<file path="src/rtl/serial_add_pkg.sv">
// Shared types and constants for the chunk-serial adder controller.
// One 3-bit slice is reused every cycle, so CHUNK fixes the operand step.
package serial_add_pkg;

    localparam int CHUNK = 3;

    typedef enum logic [1:0] {
        IDLE,
        RUN,
        DONE
    } add_state_t;

endpackage

</file>
<file path="src/rtl/add_slice3.sv">
// Combinational 3-bit ripple-carry adder slice built from per-bit full adders.
module add_slice3 (
    input  logic [2:0] a,
    input  logic [2:0] b,
    input  logic       c_in,
    output logic [2:0] sum,
    output logic       c_out
);

    logic [3:0] carry;

    // Ripple the carry through three full adders, LSB first.
    always_comb begin
        carry    = '0;
        sum      = '0;
        carry[0] = c_in;
        for (int i = 0; i < 3; i++) begin
            sum[i]       = a[i] ^ b[i] ^ carry[i];
            carry[i + 1] = (a[i] & b[i]) | (carry[i] & (a[i] ^ b[i]));
        end
    end

    assign c_out = carry[3];

endmodule

</file>
<file path="src/rtl/serial_add_ctrl.sv">
// WIDTH-bit adder that reuses one 3-bit slice, one chunk per clock, LSB chunk first.
// The carry is held in a flop between chunks; result and carry-out are registered.
module serial_add_ctrl
    import serial_add_pkg::*;
#(
    parameter int WIDTH = 12
) (
    input  logic             clk,
    input  logic             rst,
    input  logic             start,
    input  logic [WIDTH-1:0] a,
    input  logic [WIDTH-1:0] b,
    input  logic             c_in,
    output logic             busy,
    output logic             done,
    output logic [WIDTH-1:0] sum,
    output logic             c_out
);

    localparam int NCHUNK = WIDTH / CHUNK;
    localparam int CNTW   = (NCHUNK > 1) ? $clog2(NCHUNK) : 1;
    localparam logic [CNTW-1:0] LAST = CNTW'(NCHUNK - 1);

    generate
        if (WIDTH < CHUNK || (WIDTH % CHUNK) != 0) begin : g_bad_width
            $error("serial_add_ctrl: WIDTH must be a positive multiple of 3");
        end
    endgenerate

    add_state_t       state_q, state_d;
    logic [WIDTH-1:0] a_q, a_d;
    logic [WIDTH-1:0] b_q, b_d;
    logic [WIDTH-1:0] sum_q, sum_d;
    logic             carry_q, carry_d;
    logic             cout_q, cout_d;
    logic [CNTW-1:0]  cnt_q, cnt_d;

    logic [2:0]       sliceSum;
    logic             sliceCout;
    logic [WIDTH-1:0] sumShift;

    add_slice3 u_slice (
        .a     (a_q[2:0]),
        .b     (b_q[2:0]),
        .c_in  (carry_q),
        .sum   (sliceSum),
        .c_out (sliceCout)
    );

    // New chunks enter at the top so the LSB chunk ends up at bit 0 after NCHUNK shifts.
    generate
        if (WIDTH == CHUNK) begin : g_single
            assign sumShift = sliceSum;
        end else begin : g_multi
            assign sumShift = {sliceSum, sum_q[WIDTH-1:CHUNK]};
        end
    endgenerate

    always_comb begin
        state_d = state_q;
        a_d     = a_q;
        b_d     = b_q;
        sum_d   = sum_q;
        carry_d = carry_q;
        cout_d  = cout_q;
        cnt_d   = cnt_q;
        case (state_q)
            IDLE: begin
                if (start) begin
                    a_d     = a;
                    b_d     = b;
                    carry_d = c_in;
                    cnt_d   = '0;
                    sum_d   = '0;
                    state_d = RUN;
                end
            end
            RUN: begin
                sum_d   = sumShift;
                a_d     = a_q >> CHUNK;
                b_d     = b_q >> CHUNK;
                carry_d = sliceCout;
                cnt_d   = cnt_q + 1'b1;
                if (cnt_q == LAST) begin
                    cout_d  = sliceCout;
                    state_d = DONE;
                end
            end
            DONE:    state_d = IDLE;
            default: state_d = IDLE;
        endcase
    end

    always_ff @(posedge clk) begin
        if (rst) begin
            state_q <= IDLE;
            a_q     <= '0;
            b_q     <= '0;
            sum_q   <= '0;
            carry_q <= 1'b0;
            cout_q  <= 1'b0;
            cnt_q   <= '0;
        end else begin
            state_q <= state_d;
            a_q     <= a_d;
            b_q     <= b_d;
            sum_q   <= sum_d;
            carry_q <= carry_d;
            cout_q  <= cout_d;
            cnt_q   <= cnt_d;
        end
    end

    assign busy  = (state_q != IDLE);
    assign done  = (state_q == DONE);
    assign sum   = sum_q;
    assign c_out = cout_q;

endmodule
</file>
<file path="config.mk">
export PLATFORM = asap7
export DESIGN_NAME = serial_add_ctrl
export DESIGN_NICKNAME = d
export VERILOG_FILES = /design/src/rtl/serial_add_pkg.sv /design/src/rtl/add_slice3.sv /design/src/rtl/serial_add_ctrl.sv
export SDC_FILE = /design/constraint.sdc
export NUM_CORES = 1
export LEC_CHECK = 0
export BUFFER_PORTS_ARGS = -buffer_cell BUFx4_ASAP7_75t_R
export CAP_MARGIN = 20
export CORE_MARGIN = 2.5
export CORE_UTILIZATION = 25
export CORNER = BC
export DETAILED_ROUTE_END_ITERATION = 10
export GPL_TIMING_DRIVEN = 0
export PLACE_DENSITY_LB_ADDON = 0.12
export SETUP_SLACK_MARGIN = 10.0
export SLEW_MARGIN = 20
export SYNTH_ARGS = -nofsm -noshare
export SYNTH_HDL_FRONTEND = slang
export SYNTH_SLANG_ARGS = --single-unit
export TNS_END_PERCENT = 5
</file>
<file path="constraint.sdc">
# times in ps, capacitances in fF
create_clock -name clk -period 420 [get_ports clk]
set_clock_uncertainty 15 [all_clocks]
set_input_delay 84 -clock clk [delete_from_list [all_inputs] [get_ports clk]]
set_output_delay 84 -clock clk [all_outputs]
set_load 5 [all_outputs]
</file>
==> metrics.md, run 1 <==
| Metric | Value |
|---|---|
| CP startpoint kind | `flip-flop` |
| Clock tree buffer depth | `2` |
| Net Count, Synth | `235` |
| WP data required | `321 ps` |
| Slew HR | `79.0%` |
| Mapped cell area | `29.2 µm²` |
| Total core area | `about 110 µm²` |
| Netlist cell types | `28` |
| Cell count after synthesis | `204` |
| CTS Buf Count | `5` |
| ANT nets after route | `0` |
| Outcome | `completed` |
| Vias in the first global route | `roughly 1900` |
| Vias per cell | `around 6` |
| Fmax | `3680 MHz` |
| Area Overhead vs Synth | `25.3%` |
| Clock sink count | `42` |
| Crit path max fanout | `10` |
| Worst Hold Class | `reg2reg` |
| Chip height | `15.8 µm` |
| R2r endpoint | `sum[11]$_SDFFE_PP0P_` |
| Placed Instance Area | `35.7 µm²` |
| Seq cells post-synth | `42` |
| Most frequent cells in the layout | `BUFx4 (46), DFFHQNx1 (42), INVx1 (29), NAND2x1 (19), OA21x2 (19)` |
| RePlAce Congestion | `0.511` |
| Share of cells above drive strength 1 | `between 40% and 50%` |
| HPWL Detailed | `542 µm` |
| Reg2reg path depth | `7` |
| Die Wd | `15.8 µm` |
| Nets | `283` |
| Hold path endpoint | `a_q[5]$_SDFFE_PP0P_` |
| Lkg Pwr | `approximately 21 nW` |
| Wl on M2 | `274 µm` |
| M3 WL | `348 µm` |
| Ys Warns | `1` |
| I/O Buffers | `~40` |
| Overflow after GRT | `0` |
| RSZ-0062 raised after global routing | `false` |
| First-pass GRT wire length | `between 1000 and 1500 µm` |
| Routed len/inst | `around 2.2 µm` |
| Worst-skew pair later-pin latency | `between 40 and 50 ps` |
| FF-to-FF setup slack | `between 200 and 250 ps` |
| Largest net degree at the start of global routing | `13` |
| Drt total wl | `717 µm` |
| Num rows | `39` |
| VDD IR max | `0.00262 V` |
| Setup TNS | `0 ps` |
| Slew Viols, Final | `0` |
| Hold_ws | `about 26 ps` |
| Power consumption | `0.340 mW` |
| Worst EP arrival | `between 150 and 200 ps` |
| # DRC | `0` |
| Worst setup path category | `reg2out` |
| Most common cell after layout, fill and taps aside | `BUFx4` |
| Initial DRC count | `21` |
| Slew @ Worst Pin | `67.1 ps` |
| Total of max-cap violations | `0` |
| H-tree depth | `2` |
| Minimum clock period after layout | `271 ps` |
| Crit. End Element | `primary output` |
| Mapped Avg Cell Area | `0.143 µm²` |
| Setup violations, final | `0` |
| Root Buffer | `BUFx4` |
| Min-delay src | `a_q[5]$_SDFFE_PP0P_` |
| Via count | `2028` |
| Cell Pwr Density | `9270 nW/µm²` |
| I/O pin count | `43` |
| Die Area | `250 µm²` |
| Starting Density | `25.8%` |
| Top-area cell type share of the netlist area | `a little over two fifths` |
| Post CTS Setup Buffer Count | `0` |
| M4 WL | `58 µm` |
| WHS Path Cells | `1` |
| Drt first pass iters | `3` |
| Fin. Hold Viols | `0` |
| Total GRT Usage | `3.52%` |
| Sequential share of the synthesized area | `between 40% and 50%` |
| Number of buffers inserted by hold repair at cts | `0` |
| Fin crit share | `64.6%` |
| Filler Cells Inserted | `538` |
| CTS clock-pin slew for the worst setup and hold paths | `19 ps` |
| N_diodes | `0` |
| Fin area | `around 37 µm²` |
| Area contributors post-synth | `DFFHQNx1 (42%), AOI221x1 (11%), OA21x2 (6.6%)` |
| RR Startpoint | `b_q[0]$_SDFFE_PP0P_` |
| CTS tree | `built` |
| Yosys top cell by area | `DFFHQNx1` |
| Post-CTS resize count | `0` |
[per-stage QoR]
step	util [%]	cells	worst slack, ps
after detailed placement	31.6	323	195
after global placement	31.6	323	196
after CTS	32.4	331	147
after global routing	32.4	331	141
after floorplan	-	204	214
final	32.4	331	149
[worst max-delay path, cell delays in order, from the launching register on]
cell	delay, ps
DFFHQNx1	46
BUFx3	24
BUFx2	24
NAND2x1	11
BUFx4	22
[layer usage]
layer | share of wire, % | vias up | global-route usage [%]
M4 | 8.1 | 32 | 1.80
M1 | - | 797 | -
M2 | 38 | 1106 | 7.19
M3 | 49 | 93 | 6.95
M7 | 0 | - | 0
M5 | 5.0 | 0 | 1.19
M6 | 0 | 0 | 0
[cells by family (layout without fill, tap and decap cells)]
| kind of cell | after synthesis | in the layout | share of synthesized area (%) |
|---|---|---|---|
| AO/OA/AOI/OAI | 64 | 64 | 29.7 |
| adder cells (fa/ha/maj) | 3 | 3 | 2.09 |
| buffers and inverters | 46 | 95 | 10.1 |
| flip-flops | 42 | 42 | 41.9 |
| AND/OR/NAND/NOR | 49 | 49 | 16.2 |
[Yosys cell counts]
cell and count:
NAND2x2 1, AND3x1 3, AOI211x1 1, INVx8 1, AO32x1 11, AND2x2 13
AO21x1 3, OAI22x1 1, DFFHQNx1 42, BUFx6f 3, AOI221x1 16, AND2x4 6
INVx1 29, AO22x1 5, AO22x2 1, BUFx4f 2, NOR2x1 1, BUFx2 6
OA211x2 5, OR3x1 2, AND4x1 1, FAx1 3, OR4x1 2, OR2x2 1
BUFx3 5, NAND2x1 19, OAI21x1 2, OA21x2 19
[report_power, final]
| group | internal [mW] | switching, mW |
|---|---|---|
| Clock | 0.0534 | 0.0502 |
| Sequential | 0.161 | 0.00653 |
| Combinational | 0.0344 | 0.0338 |
[how the worst max path moves through the flow]
| stage | from | to |
|---|---|---|
| 4_1_cts | state_q[1]$_SDFFE_PP0P_ | busy |
| 3_5_place_dp | start | sum[8]$_SDFFE_PP0P_ |
| 2_1_floorplan | state_q[1]$_SDFFE_PP0P_ | busy |
| 5_1_grt | state_q[1]$_SDFFE_PP0P_ | busy |
| 3_3_place_gp | start | b_q[10]$_SDFFE_PP0P_ |
| 6_report | state_q[1]$_SDFFE_PP0P_ | busy |
[final cells by class]
class	count	area (µm²)	share of cell area (%)
multi-input cells	116	14.0	38.3
flip-flops and latches	42	12.2	33.4
repair buffers	41	4.18	11.4
well taps	78	2.27	6.21
plain buffers	16	1.55	4.22
inverters	30	1.41	3.86
clock buffers	8	0.933	2.55
[registers in the layout (all words and copies together) (netlist names)]
signal / flops
cnt_q: 2
a_q: 12
sum: 12
carry_q: 1
b_q: 12
state_q: 2
c_out: 1
No activity file was read; power rests on OpenSTA's default activity.
==> inputs of run 2 (changes only) <==
==> constraint.sdc (replaced) <==
# times in ps, capacitances in fF
create_clock -name clk -period 240 [get_ports clk]
set_clock_uncertainty 15 [all_clocks]
set_input_delay 48 -clock clk [delete_from_list [all_inputs] [get_ports clk]]
set_output_delay 48 -clock clk [all_outputs]
set_load 5 [all_outputs]
==> metrics.md, run 2 (synthesis results as in run 1) <==
| Metric | Value |
|---|---|
| H-tree depth | `2` |
| Setup violations, final | `0` |
| N_diodes | `0` |
| First-pass GRT wire length | `1080 µm` |
| Starting Density | `25.8%` |
| Minimum clock period after layout | `223 ps` |
| CP startpoint kind | `flip-flop` |
| Vias in the first global route | `slightly below 2000` |
| Most frequent cells in the layout | `BUFx4 (46), DFFHQNx1 (42), INVx1 (29), NAND2x1 (19), OA21x2 (19)` |
| Drt total wl | `slightly above 700 µm` |
| Chip height | `15.8 µm` |
| Total of max-cap violations | `0` |
| Clock tree buffer depth | `2` |
| Worst EP arrival | `160 ps` |
| CTS clock-pin slew for the worst setup and hold paths | `roughly 19 ps` |
| Fin crit share | `93.0%` |
| Slew @ Worst Pin | `66.0 ps` |
| Fmax | `approximately 4500 MHz` |
| Crit. End Element | `primary output` |
| Root Buffer | `BUFx4` |
| Worst setup path category | `reg2out` |
| Fin. Hold Viols | `0` |
| Initial DRC count | `23` |
| Total core area | `roughly 110 µm²` |
| Total GRT Usage | `3.52%` |
| Num rows | `39` |
| Die Area | `between 200 and 300 µm²` |
| Power consumption | `0.595 mW` |
| Via count | `a little over 2000` |
| ANT nets after route | `0` |
| CTS Buf Count | `5` |
| Worst Hold Class | `in2reg` |
| Largest net degree at the start of global routing | `13` |
| Pre-CTS setup slack | `30.3 ps` |
| Util after Layout | `32.5%` |
| Lkg Pwr | `21.5 nW` |
| Dpl cells | `323` |
| VDD IR max | `about 0.0046 V` |
| Slew HR | `79.4%` |
| # DRC | `0` |
| Area Overhead vs Synth | `25.6%` |
| Setup TNS | `0 ps` |
| I/O Buffers | `41` |
| Outcome | `completed` |
| Slew Viols, Final | `0` |
| Hold_ws | `10.6 ps` |
| Worst-skew pair later-pin latency | `43 ps` |
| Post-route insts no fill | `332` |
| RePlAce Congestion | `0.511` |
| Clock sink count | `between 40 and 50` |
| Fin area | `~37 µm²` |
| Nets | `284` |
| HPWL Detailed | `542 µm` |
| Most common cell after layout, fill and taps aside | `BUFx4` |
| RSZ-0062 raised after global routing | `false` |
| Cell Pwr Density | `~16000 nW/µm²` |
| Crit path max fanout | `10` |
| Vias per cell | `6.11` |
| Worst Slack Setup Final | `between 15 and 20 ps` |
| Drt first pass iters | `3` |
| Overflow after GRT | `0` |
| CTS tree | `built` |
| WP data required | `177 ps` |
| Routed len/inst | `2.17 µm` |
| Share of cells above drive strength 1 | `44.5%` |
| Die Wd | `15.8 µm` |
| Placed Instance Area | `35.7 µm²` |
| I/O pin count | `43` |
-- run 2: cell count changes in the layout (fill, tap and decap cells not counted) --
cell / previous run / this run
BUFx3: 5 / 7
BUFx2: 7 / 6
-- run 2: what timing repair did --
item / 4_1_cts / 5_1_grt
cloned: 0 / 0
hold buffers: 0 / 0
setup buffers: 1 / 0
gates resized for setup: 0 / 1
setup endpoints to repair: 2 / 1
hold endpoints to repair: 0 / 0
-- run 2: path summary, 6_finish.rpt --
path,from,to,slack (ps),cells after the start
max,state_q[1]$_SDFFE_PP0P_,busy,17,4
min,rst,a_q[8]$_SDFFE_PP0P_,11,2
max reg2reg,b_q[0]$_SDFFE_PP0P_,sum[11]$_SDFFE_PP0P_,33,7
min reg2reg,a_q[5]$_SDFFE_PP0P_,a_q[5]$_SDFFE_PP0P_,26,1
-- run 2: final cells by class --
class / count / area (µm²)
fillers: 541 / 76.4
multi-input cells: 116 / 14.0
flip-flops and latches: 42 / 12.2
repair buffers: 42 / 4.27
well taps: 78 / 2.27
plain buffers: 16 / 1.56
inverters: 30 / 1.41
clock buffers: 8 / 0.933
-- run 2: critical path: stages, from the launching register on --
cell and delay, ps:
DFFHQNx1 40, BUFx3 22, BUFx3 21, NAND2x1 10, BUFx4 22
-- run 2: metal layers --
layer,wire (µm),global-route usage (%)
M7,0,0
M6,0,0
M5,37,1.19
M4,58,1.80
M3,347,6.95
M2,275,7.19
-- run 2: power breakdown --
| group | leakage (nW) | internal (mW) | switching (mW) |
|---|---|---|---|
| Sequential | 6.82 | 0.283 | 0.0115 |
| Combinational | 13.9 | 0.0603 | 0.0594 |
| Clock | 0.739 | 0.0934 | 0.0879 |
| Total | 21.5 | 0.436 | 0.159 |
==> inputs of run 3 (changes only) <==
--- a/config.mk
+++ b/config.mk
@@ -8,7 +8,7 @@
 export BUFFER_PORTS_ARGS = -buffer_cell BUFx4_ASAP7_75t_R
 export CAP_MARGIN = 20
 export CORE_MARGIN = 2.5
-export CORE_UTILIZATION = 25
+export CORE_UTILIZATION = 50
 export CORNER = BC
 export DETAILED_ROUTE_END_ITERATION = 10
 export GPL_TIMING_DRIVEN = 0
==> metrics.md, run 3 (synthesis results as in run 1) <==
| Metric | Value |
|---|---|
| Outcome | `completed` |
| First-pass GRT wire length | `around 980 µm` |
| WHS Path Cells | `2` |
| Nets | `~280` |
| H-tree depth | `2` |
| RSZ-0062 raised after global routing | `false` |
| Starting Density | `53.1%` |
| Slew HR | `81.8%` |
| CTS tree | `built` |
| I/O Buffers | `41` |
| Switch share | `26.0%` |
| Vias per cell | `about 6.5` |
| Cell Pwr Density | `17900 nW/µm²` |
| Drt total wl | `619 µm` |
| R2r endpoint | `sum[11]$_SDFFE_PP0P_` |
| Overflow after GRT | `0` |
| N_diodes | `0` |
| Setup TNS | `0 ps` |
| HPWL Detailed | `475 µm` |
| Worst Hold Class | `in2reg` |
| Reg2reg path depth | `7` |
| CP startpoint kind | `flip-flop` |
| Slew @ Worst Pin | `58.1 ps` |
| Min-delay src | `rst` |
| Minimum clock period after layout | `221 ps` |
| RePlAce Congestion | `about 0.52` |
| Vias in the first global route | `1922` |
| Worst path cell trace | `BUFx6f, BUFx3, NAND2x1, BUFx4` |
| VDD IR max | `0.00426 V` |
| Crit. End Element | `primary output` |
| RR Startpoint | `b_q[0]$_SDFFE_PP0P_` |
| Dpl cells | `299` |
| Initial DRC count | `64` |
| Post-route insts no fill | `308` |
| M4 WL | `58 µm` |
| Routed len/inst | `2.01 µm` |
| Sw power | `0.171 mW` |
| Worst setup path category | `reg2out` |
| Most frequent cells in the layout | `DFFHQNx1 (42), BUFx4 (41), INVx1 (29), NAND2x1 (19), OA21x2 (19)` |
| Fin crit share | `92.3%` |
| Die Wd | `12.6 µm` |
| Clock sink count | `42` |
| Largest net degree at the start of global routing | `16` |
| CTS clock-pin slew for the worst setup and hold paths | `33 ps` |
| Lkg Pwr | `22.1 nW` |
| Power Internal | `0.487 mW` |
| FF-to-FF setup slack | `~34 ps` |
| Crit path max fanout | `10` |
| Die Area | `160 µm²` |
| Slew Viols, Final | `0` |
| Setup violations, final | `0` |
| ANT nets after route | `0` |
| Root Buffer | `BUFx2` |
| Clock tree buffer depth | `2` |
| Most common cell after layout, fill and taps aside | `DFFHQNx1` |
| Via count | `2000` |
| Power share of the clock group | `37.3%` |
| Drt first pass iters | `3` |
| CTS Buf Count | `5` |
| Crit-path slowest cell | `DFFHQNx1` |
| Worst-skew pair later-pin latency | `about 42 ps` |
| M3 WL | `271 µm` |
| WP data required | `177 ps` |
| Share of cells above drive strength 1 | `44.5%` |
| Total of max-cap violations | `0` |
| Fin. Hold Viols | `0` |
| Wl on M2 | `255 µm` |
| Total GRT Usage | `4.78%` |
| Buffers & Inverters on Critical Path | `3` |
| Seq pwr share | `~45%` |
| Chip height | `approximately 13 µm` |
| Fmax | `4510 MHz` |
| Total core area | `55.1 µm²` |
| I/O pin count | `between 40 and 50` |
| Hold path endpoint | `a_q[8]$_SDFFE_PP0P_` |
| Crit path max-delay family | `buffers and inverters` |
| Worst EP arrival | `158 ps` |
| Num rows | `27` |
| Filler Cells Inserted | `approximately 300` |
| Area Overhead vs Synth | `25.6%` |
| Largest stage delay, worst path | `45 ps` |
| Hold_ws | `between 8 and 9 ps` |
| Combinational share of power | `18.0%` |
| # DRC | `0` |
-- run 3: worst max path at each step --
stage	from	to	cells after the start
after floorplan	b_q[0]$_SDFFE_PP0P_	sum[11]$_SDFFE_PP0P_	7
after global placement	b_q[0]$_SDFFE_PP0P_	sum[11]$_SDFFE_PP0P_	7
after detailed placement	b_q[0]$_SDFFE_PP0P_	sum[11]$_SDFFE_PP0P_	7
after CTS	state_q[1]$_SDFFE_PP0P_	busy	4
after global routing	state_q[1]$_SDFFE_PP0P_	busy	4
final	state_q[1]$_SDFFE_PP0P_	busy	4
-- run 3: stage by stage --
stage	setup slack (ps)	cell area, µm²	power [mW]	util (%)
after CTS	11.1	36.7	0.659	66.5
after detailed placement	34.2	35.0	0.422	63.5
final	18.5	36.7	0.657	66.6
after global placement	34.3	35.0	0.422	63.5
after floorplan	43.5	29.2	0.391	-
after global routing	10.8	36.7	0.674	66.6
-- run 3: per-layer routing --
metal  vias to the layer above  global-route usage [%]
M7                           -                       0
M6                           0                       0
M5                           2                    2.04
M4                          32                    2.32
M3                          98                    8.40
M2                        1069                    10.7
M1                         799                       -
-- run 3: cell type report --
cell class	instances	area [µm²]	area share (%)
well taps	54	1.57	4.29
flip-flops and latches	42	12.2	33.3
plain buffers	16	1.62	4.41
clock inverters	1	0.321	0.873
multi-input cells	116	14.0	38.2
clock buffers	7	1.24	3.37
repair buffers	42	4.27	11.6
inverters	30	1.41	3.85
-- run 3: power by group through the flow --
| stage | clock, mW | sequential (mW) | combinational (mW) |
|---|---|---|---|
| 6_report | 0.245 | 0.294 | 0.118 |
| 5_1_grt | 0.255 | 0.295 | 0.124 |
| 4_1_cts | 0.246 | 0.294 | 0.119 |
| 3_5_place_dp | 0 | 0.303 | 0.119 |
| 3_3_place_gp | 0 | 0.304 | 0.118 |
| 2_1_floorplan | 0 | 0.302 | 0.0886 |
-- run 3: timing repair --
item                                    in CTS  in global routing
hold buffers                                 0                  0
endpoints found under the setup margin       2                  1
resized for setup                            0                  2
setup buffers                                1                  0
gates cloned                                 0                  0
